==> src/rtl/sseg_capture.sv <==
// Receive side of a 4-digit multiplexed seven-segment link: debounces the scanned
// anode/segment lines, decodes each digit back to hex and assembles complete frames.
module sseg_capture #(
  parameter int SETTLE = 4,
  parameter int TO_W   = 20
) (
  input  logic        clk,
  input  logic        rst,
  input  logic [3:0]  sseg_an,
  input  logic [7:0]  sseg_sig,
  output logic [15:0] digits,
  output logic [3:0]  dp,
  output logic [3:0]  err,
  output logic        frame_valid,
  output logic        an_fault,
  output logic        stale
);

  localparam int CW = $clog2(SETTLE + 1);
  localparam logic [CW-1:0] CNT_MAX = CW'(SETTLE);
  localparam logic [CW-1:0] CNT_CAP = CW'(SETTLE - 1);

  logic [3:0]      an_q, an_d;
  logic [7:0]      sig_q, sig_d;
  logic [CW-1:0]   cnt;
  logic [TO_W-1:0] tcnt;
  logic [3:0]      seen;
  logic [15:0]     nib_w;
  logic [3:0]      dp_w, err_w;

  logic        change, capture, single;
  logic [3:0]  sel;
  logic [3:0]  dec_nib;
  logic        dec_err;
  logic [15:0] nib_n;
  logic [3:0]  dp_n, err_n, seen_n;
  logic        frame_done;

  // Active-low segment pattern back to a nibble; unknown patterns decode as 0 and flag.
  function automatic logic [4:0] decode(input logic [6:0] s);
    logic [4:0] r;
    case (s)
      7'h40:   r = {1'b0, 4'h0};
      7'h79:   r = {1'b0, 4'h1};
      7'h24:   r = {1'b0, 4'h2};
      7'h30:   r = {1'b0, 4'h3};
      7'h19:   r = {1'b0, 4'h4};
      7'h12:   r = {1'b0, 4'h5};
      7'h02:   r = {1'b0, 4'h6};
      7'h78:   r = {1'b0, 4'h7};
      7'h00:   r = {1'b0, 4'h8};
      7'h10:   r = {1'b0, 4'h9};
      7'h08:   r = {1'b0, 4'hA};
      7'h03:   r = {1'b0, 4'hB};
      7'h46:   r = {1'b0, 4'hC};
      7'h21:   r = {1'b0, 4'hD};
      7'h06:   r = {1'b0, 4'hE};
      7'h0E:   r = {1'b0, 4'hF};
      default: r = {1'b1, 4'h0};
    endcase
    return r;
  endfunction

  assign change  = {an_q, sig_q} != {an_d, sig_d};
  assign capture = !change && (cnt == CNT_CAP);
  assign sel     = ~an_q;
  assign single  = $onehot(sel);
  assign {dec_err, dec_nib} = decode(sig_q[6:0]);

  // Working frame as it would look after this edge's capture, so completion includes it.
  always_comb begin
    nib_n  = nib_w;
    dp_n   = dp_w;
    err_n  = err_w;
    seen_n = seen;
    if (capture && single) begin
      for (int k = 0; k < 4; k++) begin
        if (sel[k]) begin
          nib_n[4*k +: 4] = dec_nib;
          dp_n[k]         = ~sig_q[7];
          err_n[k]        = dec_err;
          seen_n[k]       = 1'b1;
        end
      end
    end
    frame_done = capture && single && (seen_n == 4'hF);
  end

  always_ff @(posedge clk) begin
    if (rst) begin
      an_q        <= 4'hF;
      an_d        <= 4'hF;
      sig_q       <= 8'hFF;
      sig_d       <= 8'hFF;
      cnt         <= '0;
      tcnt        <= '0;
      seen        <= '0;
      nib_w       <= '0;
      dp_w        <= '0;
      err_w       <= '0;
      digits      <= '0;
      dp          <= '0;
      err         <= '0;
      frame_valid <= 1'b0;
      an_fault    <= 1'b0;
      stale       <= 1'b0;
    end else begin
      an_q        <= sseg_an;
      sig_q       <= sseg_sig;
      an_d        <= an_q;
      sig_d       <= sig_q;
      frame_valid <= 1'b0;
      an_fault    <= 1'b0;

      if (change)
        cnt <= '0;
      else if (cnt != CNT_MAX)
        cnt <= cnt + 1'b1;

      // A stale link drops any partial frame; a capture always revives it.
      if (capture) begin
        tcnt  <= '0;
        stale <= 1'b0;
        if (single) begin
          nib_w <= nib_n;
          dp_w  <= dp_n;
          err_w <= err_n;
          if (frame_done) begin
            digits      <= nib_n;
            dp          <= dp_n;
            err         <= err_n;
            frame_valid <= 1'b1;
            seen        <= '0;
          end else begin
            seen <= seen_n;
          end
        end else begin
          an_fault <= 1'b1;
        end
      end else if (&tcnt) begin
        stale <= 1'b1;
        seen  <= '0;
      end else begin
        tcnt <= tcnt + 1'b1;
      end
    end
  end

endmodule

==> config.mk <==
export PLATFORM = asap7
export DESIGN_NAME = sseg_capture
export DESIGN_NICKNAME = d
export VERILOG_FILES = /design/src/rtl/sseg_capture.sv
export SDC_FILE = /design/constraint.sdc
export NUM_CORES = 1
export LEC_CHECK = 0
export ABC_AREA = 0
export BUFFER_PORTS_ARGS = -buffer_cell BUFx2_ASAP7_75t_R
export CORE_MARGIN = 2
export CORE_UTILIZATION = 50
export CORNER = TC
export CTS_CLUSTER_DIAMETER = 20
export DETAILED_ROUTE_END_ITERATION = 16
export PLACE_DENSITY_LB_ADDON = 0.08
export SYNTH_ARGS = -nofsm -noshare
export SYNTH_HDL_FRONTEND = slang
export SYNTH_SLANG_ARGS = --single-unit
==> constraint.sdc <==
# times in ps, capacitances in fF
create_clock -name clk -period 376 [get_ports clk]
set_clock_uncertainty 15 [all_clocks]
set_input_delay 37.6 -clock clk [delete_from_list [all_inputs] [get_ports clk]]
set_output_delay 37.6 -clock clk [all_outputs]
set_load 1 [all_outputs]
==> results.py, run 1 <==
metrics = {
    "finish": {
        "area_delta_synth_final_pct": 11.7,
        "nets": 595,
        "drive_gt1_share_pct": 38.4,
        "fillCellCount": 712,
        "diodes": 0,
        "stdcell_count": 672,
    },
    "power": {
        "p_per_area_nw_per_um2": 7210,
        "comb_power_share_pct": 9.5,
        "p_seq_share_pct": 56.9,
        "ir_drop_mv": 3.01,
        "swShare_pct": 24.1,
        "p_leak_nw": 73.0,
        "switchingPower_mw": 0.138,
        "p_clk_share_pct": 33.6,
        "power.internal_mw": 0.434,
    },
    "timing": {
        "finalHoldViolations": 0,
        "fin_crit_sh_pct": 94.4,
        "rsz0062_at_grt": "no",
        "setup_viol": 0,
        "drv_slew": 0,
        "tns_ps": 0,
        "max_freq_mhz": 2820,
        "finalCriticalPeriod_ps": 355,
        "slew_headroom_pct": 66.4,
        "tightestPinTransition_ps": 107,
    },
    "clock_tree": {
        "cts_made_buffers": 9,
        "root_buffer": "BUFx4",
        "clkSlewWorstSetupHoldPaths_ps": 29,
        "htreeDepth": 3,
        "clock_sinks": 102,
        "cts_tree": "built",
        "cts_resized": 0,
        "clk_latency_ps": 67,
        "clockBufferDepth": 2,
    },
    "hold_path": {
        "min-delay-start": "rst",
        "holdPathEnd": "nib_w[5]",
        "whs_path_depth": 3,
        "worstHoldPathType": "in -> reg",
    },
    "critical_path": {
        "rr_startpoint": "an_q[1]",
        "cp.arrival_ps": 404,
        "cp-end-kind": "flip-flop",
        "required_ps": 425,
        "worst-r2r-cell-count": 8,
        "critPathMaxFanout": 26,
        "start_kind": "flip-flop",
        "rr_endpoint": "dp[0]",
        "rrSetupSlack_ps": 21,
        "critPathKind": "reg -> reg",
    },
    "synth": {
        "synth_top_area_cell": "DFFHQNx1",
        "netlist.area_leader.share_pct": 41.9,
        "synth-async-reset-ratio_pct": 0,
        "netlist_instances": 513,
        "seq_area_frac_synth_pct": 41.9,
        "synth.distinct_cells": 37,
        "syn_area_um2": 71.0,
        "synthesis.nets": 527,
        "ys_warn_count": 1,
        "synthFlopType": "DFFHQNx1",
        "synth.avg_cell_area_um2": 0.138,
        "ys_seq_elements": 102,
        "yosys-top-cells-area": "DFFHQNx1, AND3x1, XOR2x2",
    },
    "flow_run": {
        "cap_violations": 0,
    },
    "grt": {
        "globalRouteTotalUtil_pct": 6.07,
        "grt_pass1_wl_um": 2000,
        "grt_max_degree": 29,
        "grt_pass1_vias": 4222,
        "grt-ovfl-total": 0,
    },
    "detailed_routing": {
        "drt-total-wl_um": 1230,
        "ant_nets": 0,
        "drtPass1Iterations": 4,
        "routedWlPerCell_um": 1.83,
        "drt-initial-drc-count": 111,
        "vias": 4523,
        "avgViaCountPerCell": 6.73,
        "drcViolationCount": 0,
    },
    "floorplan": {
        "start_util_pct": 51.7,
        "die_width_um": 15.9,
        "rows": 43,
        "fp.dieArea_um2": 253,
        "die_h_um": 15.9,
        "coreArea_um2": 137,
        "pin_count": 41,
    },
    "placement": {
        "dp_hpwl_um": 922,
        "dp_cells": 631,
        "port_buffers": 40,
        "gp_congestion": 0.573,
    },
    "run_status": {
        "status": "finished clean",
    },
}
worst max-delay path by stage:
stage               startpoint    endpoint  slack, ps  cells past startpoint
finish                 an_q[1]       dp[0]         21                      8
global route           an_d[1]  digits[11]         12                      7
CTS                    an_d[1]       dp[0]         23                      7
detailed placement     an_d[1]       dp[0]         29                      7
global placement       an_d[1]      err[1]         34                      7
floorplan             sig_q[7]       dp[0]          9                      9
power groups by stage:
stage                     sequential, mW  clock (mW)  combinational, mW
final                              0.325       0.192             0.0541
after global routing               0.326       0.204             0.0564
after floorplan                    0.339           0             0.0430
after global placement             0.339           0             0.0492
after detailed placement           0.339           0             0.0496
after CTS                          0.325       0.196             0.0540
cells in the mapped netlist (all sizes together), types with 9 or more instances:
master and count:
OR4 19, XNOR2 13, AND3 39, BUF 30, OR3 17, AND2 26, OR2 20, AO21 28
NAND3 10, OA21 24, AND4 9, NAND2 23, XOR2 19, AOI21 10, OAI21 20, NOR2 25
INV 48, DFFHQN 102
critical path, cell delays in order, from the launching register on:
cell      delay [ps]
DFFHQNx1          64
BUFx3             32
XNOR2x2           41
OR2x2             25
AO31x2            27
OR4x1             39
BUFx3             44
AND3x1            32
AO21x2            25
placed cells by master, fill, tap and decap left out:
master	count
DFFHQNx1	102
BUFx2	65
INVx1	46
AND3x1	39
AND2x2	26
NOR2x1	25
OA21x2	24
NAND2x1	23
BUFx3	22
AO21x1	21
OAI21x1	20
OR2x2	20
OR4x1	18
OR3x1	17
XOR2x2	17
XNOR2x2	13
NAND3x1	10
AOI21x1	10
AND4x1	9
BUFx4	9
AOI211x1	8
AO21x2	7
OR5x1	5
AO31x2	5
OA211x2	4
BUFx10	3
XOR2x1	2
AND5x1	2
AO22x1	2
INVx3	2
OA22x2	1
OA31x2	1
INVx2	1
OA33x2	1
OR4x2	1
AOI221x1	1
INVx8	1
NOR3x1	1
INVx6	1
BUFx4f	1
per-stage QoR:
stage | util [%] | total power [mW] | hold WS (ps) | instance area, um2 | setup slack (ps)
after detailed placement | 55.0 | 0.389 | 42.6 | 75.6 | 29.3
final | 57.7 | 0.572 | 4.96 | 79.3 | 21.0
after CTS | 57.7 | 0.575 | 2.59 | 79.3 | 22.9
after global placement | 55.0 | 0.388 | 42.5 | 75.6 | 34.5
after global routing | 57.7 | 0.586 | 2.34 | 79.3 | 11.9
after floorplan | - | 0.382 | 32.7 | 71.0 | 9.10
sequential cells by signal, indices dropped and copies added, names as in the netlist:
| signal | count |
|---|---|
| stale | 1 |
| cnt | 3 |
| err | 4 |
| digits | 16 |
| tcnt | 20 |
| frame_valid | 1 |
| seen | 4 |
| sig_d | 8 |
| err_w | 4 |
| dp_w | 4 |
| dp | 4 |
| an_q | 4 |
| nib_w | 16 |
| an_d | 4 |
| sig_q | 8 |
| an_fault | 1 |
repair_timing:
item,4_1_cts,5_1_grt
setup buffers,0,0
hold buffers,25,0
setup endpoints to repair,0,0
endpoints found under the hold margin,19,0
cell type report:
type                    count  area, um2  area share, %
repair buffers             87       6.66           8.40
clock buffers              13       1.65           2.08
flip-flops and latches    102       29.7           37.5
clock inverters             3      0.262          0.331
inverters                  48       2.22           2.80
multi-input cells         333       36.2           45.7
well taps                  86       2.51           3.16
metal layers:
layer / share of wire (%) / vias up / wire length [um] / GRT usage [%]
M1: - / 1872 / - / -
M2: 44 / 2451 / 540 / 14.3
M3: 47 / 163 / 581 / 11.5
M4: 6.0 / 34 / 74 / 1.76
M5: 2.8 / 3 / 34 / 2.10
M6: 0.16 / 0 / 2 / 0
M7: 0 / - / 0 / 0
cells by family after synthesis:
logic type	synth area share, %
buffers and inverters	7.06
AND/OR/NAND/NOR	26.2
XOR/XNOR	7.27
flip-flops	41.9
AO/OA/AOI/OAI	17.6
Power figures use the tool's default switching activity.
==> inputs of run 2 (changes only) <==
--- a/config.mk
+++ b/config.mk
@@ -10,6 +10,7 @@
 export CORE_MARGIN = 2
 export CORE_UTILIZATION = 50
 export CORNER = TC
+export CTS_BUF_LIST = BUFx8_ASAP7_75t_R
 export CTS_CLUSTER_DIAMETER = 20
 export DETAILED_ROUTE_END_ITERATION = 16
 export PLACE_DENSITY_LB_ADDON = 0.08
==> constraint.sdc (replaced) <==
# times in ps, capacitances in fF
create_clock -name clk -period 376 [get_ports clk]
set_clock_uncertainty 15 [all_clocks]
set_input_delay 94 -clock clk [delete_from_list [all_inputs] [get_ports clk]]
set_output_delay 94 -clock clk [all_outputs]
set_load 1 [all_outputs]
==> run 2 against run 1 <==
First-iteration DRC count decreased by 9.9%. Non-clock buffer count fell by 24. Global-route usage hardly changed. Total power is 0.83% higher. Worst hold slack better by 38 ps. Wire length shrank 1.4%. Final cell count shrank 3.7%. Register-to-register slack gained 4 ps. Critical path depth fell by 1. Largest power group unchanged. Highest routed layer is now M5.
==> results.py, run 2 (synthesis results as in run 1) <==
metrics = {
    "hold_path": {
        "holdPathEnd": "tcnt[17]",
        "worstHoldPathType": "reg -> reg",
        "whs_path_depth": 1,
        "min-delay-start": "tcnt[17]",
    },
    "detailed_routing": {
        "drcViolationCount": 0,
        "drt-total-wl_um": 1220,
        "avgViaCountPerCell": 6.79,
        "ant_nets": 0,
        "drtPass1Iterations": 3,
        "routedWlPerCell_um": 1.88,
        "vias": 4396,
        "drt-initial-drc-count": 100,
    },
    "critical_path": {
        "cp_slowest_cell": "DFFHQNx1",
        "rr_startpoint": "an_d[1]",
        "start_kind": "flip-flop",
        "cp.arrival_ps": 387,
        "crit_chain": "XOR2x1 > OR4x1 > OR4x1 > BUFx3 > NOR2x1 > AOI211x1 > AO21x1",
        "worst_path_largest_cell_delay_ps": 64,
        "worst-r2r-cell-count": 7,
        "rr_endpoint": "digits[1]",
        "required_ps": 412,
        "critPathMaxFanout": 18,
        "cpMostUsedCell": "OR4x1",
        "critPathKind": "reg -> reg",
        "cp-end-kind": "flip-flop",
        "rrSetupSlack_ps": 25,
    },
    "power": {
        "swShare_pct": 24.4,
        "p_leak_nw": 71.8,
        "power.internal_mw": 0.436,
        "p_seq_share_pct": 56.7,
        "switchingPower_mw": 0.141,
        "p_per_area_nw_per_um2": 7410,
        "ir_drop_mv": 3.36,
        "comb_power_share_pct": 8.7,
        "total_power_mw": 0.576,
        "p_clk_share_pct": 34.6,
    },
    "floorplan": {
        "coreArea_um2": 137,
        "die_h_um": 15.9,
        "start_util_pct": 51.7,
        "rows": 43,
        "fp.dieArea_um2": 253,
        "die_width_um": 15.9,
        "pin_count": 41,
    },
    "grt": {
        "grt_pass1_vias": 4091,
        "globalRouteTotalUtil_pct": 6.04,
        "grt-ovfl-total": 0,
        "grt_pass1_wl_um": 1970,
        "grt_max_degree": 30,
    },
    "finish": {
        "most-common-layout-cells": "DFFHQNx1, INVx1, BUFx2",
        "diodes": 0,
        "area_delta_synth_final_pct": 9.49,
        "layout_commonest_cell": "DFFHQNx1",
        "nets": 571,
        "top_regs": "tcnt x20, digits x16, nib_w x16",
        "fillCellCount": 721,
        "largest_reg_flops": 20,
        "multi_input_area_um2": 36.2,
        "seqCellArea_um2": 29.7,
        "fin_area_um2": 77.7,
        "regMostFlops": "tcnt",
        "drive_gt1_share_pct": 35.7,
    },
    "timing": {
        "fin_crit_sh_pct": 93.4,
        "finalCriticalPeriod_ps": 351,
        "finalHoldViolations": 0,
        "slew_headroom_pct": 66.0,
        "hold_slack_ps": 42.9,
        "tightestPinTransition_ps": 109,
        "tns_ps": 0,
        "rsz0062_at_grt": "no",
        "max_freq_mhz": 2850,
        "setup_viol": 0,
        "drv_slew": 0,
    },
    "clock_tree": {
        "ctsHoldBuffers": 0,
        "clock_sinks": 102,
        "root_buffer": "BUFx8",
        "clkSlewWorstSetupHoldPaths_ps": 21,
        "cts_made_buffers": 9,
        "clk_latency_ps": 57,
        "clockBufferDepth": 2,
        "cts_tree": "built",
        "htreeDepth": 3,
        "cts_resized": 0,
        "cts_setup_buffers": 0,
    },
    "placement": {
        "port_buffers": 40,
        "gp_congestion": 0.561,
        "place_area_um2": 75.7,
        "dp_hpwl_um": 914,
    },
    "run_status": {
        "status": "finished clean",
    },
    "flow_run": {
        "cap_violations": 0,
    },
}
==> run 2: stage by stage <==
| stage | setup WS [ps] | utilization [%] | std cells |
|---|---|---|---|
| 2_1_floorplan | 9.10 | - | 513 |
| 3_5_place_dp | 31.9 | 55.1 | 632 |
| 5_1_grt | 11.5 | 56.6 | 647 |
| 4_1_cts | 26.1 | 56.6 | 647 |
| 6_report | 24.7 | 56.6 | 647 |
| 3_3_place_gp | 30.3 | 55.1 | 632 |
==> run 2: critical path, delay by kind of cell (launching register included) <==
family / cells / cell delay [ps]
AOI/OAI and AO/OA: 2 / 59
xor gates and xnor gates: 1 / 32
buffers and inverters: 1 / 42
DFF: 1 / 64
and+or+nand+nor: 3 / 129
==> run 2: worst max-delay path by stage <==
stage | from | endpoint | depth (start not counted)
after floorplan | sig_q[7] | dp[0] | 9
after global placement | an_d[1] | digits[0] | 6
after detailed placement | an_q[1] | dp[0] | 8
after CTS | an_d[1] | digits[1] | 7
after global routing | an_d[1] | digits[5] | 7
final | an_d[1] | digits[1] | 7
==> run 2: area by class of cell <==
class / count / area share, %
multi-input cells: 333 / 46.6
flip-flops and latches: 102 / 38.3
repair buffers: 63 / 6.41
well taps: 86 / 3.23
inverters: 48 / 2.85
clock buffers: 9 / 2.03
clock inverters: 6 / 0.600
==> run 2: metal layers <==
| layer | wire, um | global-route usage (%) |
|---|---|---|
| M2 | 524 | 14.0 |
| M3 | 565 | 11.4 |
| M6 | 0 | 0 |
| M5 | 31 | 1.80 |
| M4 | 94 | 2.31 |
| M7 | 0 | 0 |
==> run 2: power by group through the flow <==
stage / clock network [mW] / logic (mW) / registers (mW)
final: 0.199 / 0.0501 / 0.327
after global routing: 0.212 / 0.0524 / 0.327
after CTS: 0.203 / 0.0502 / 0.327
after detailed placement: 0 / 0.0501 / 0.339
after global placement: 0 / 0.0498 / 0.339
after floorplan: 0 / 0.0430 / 0.339
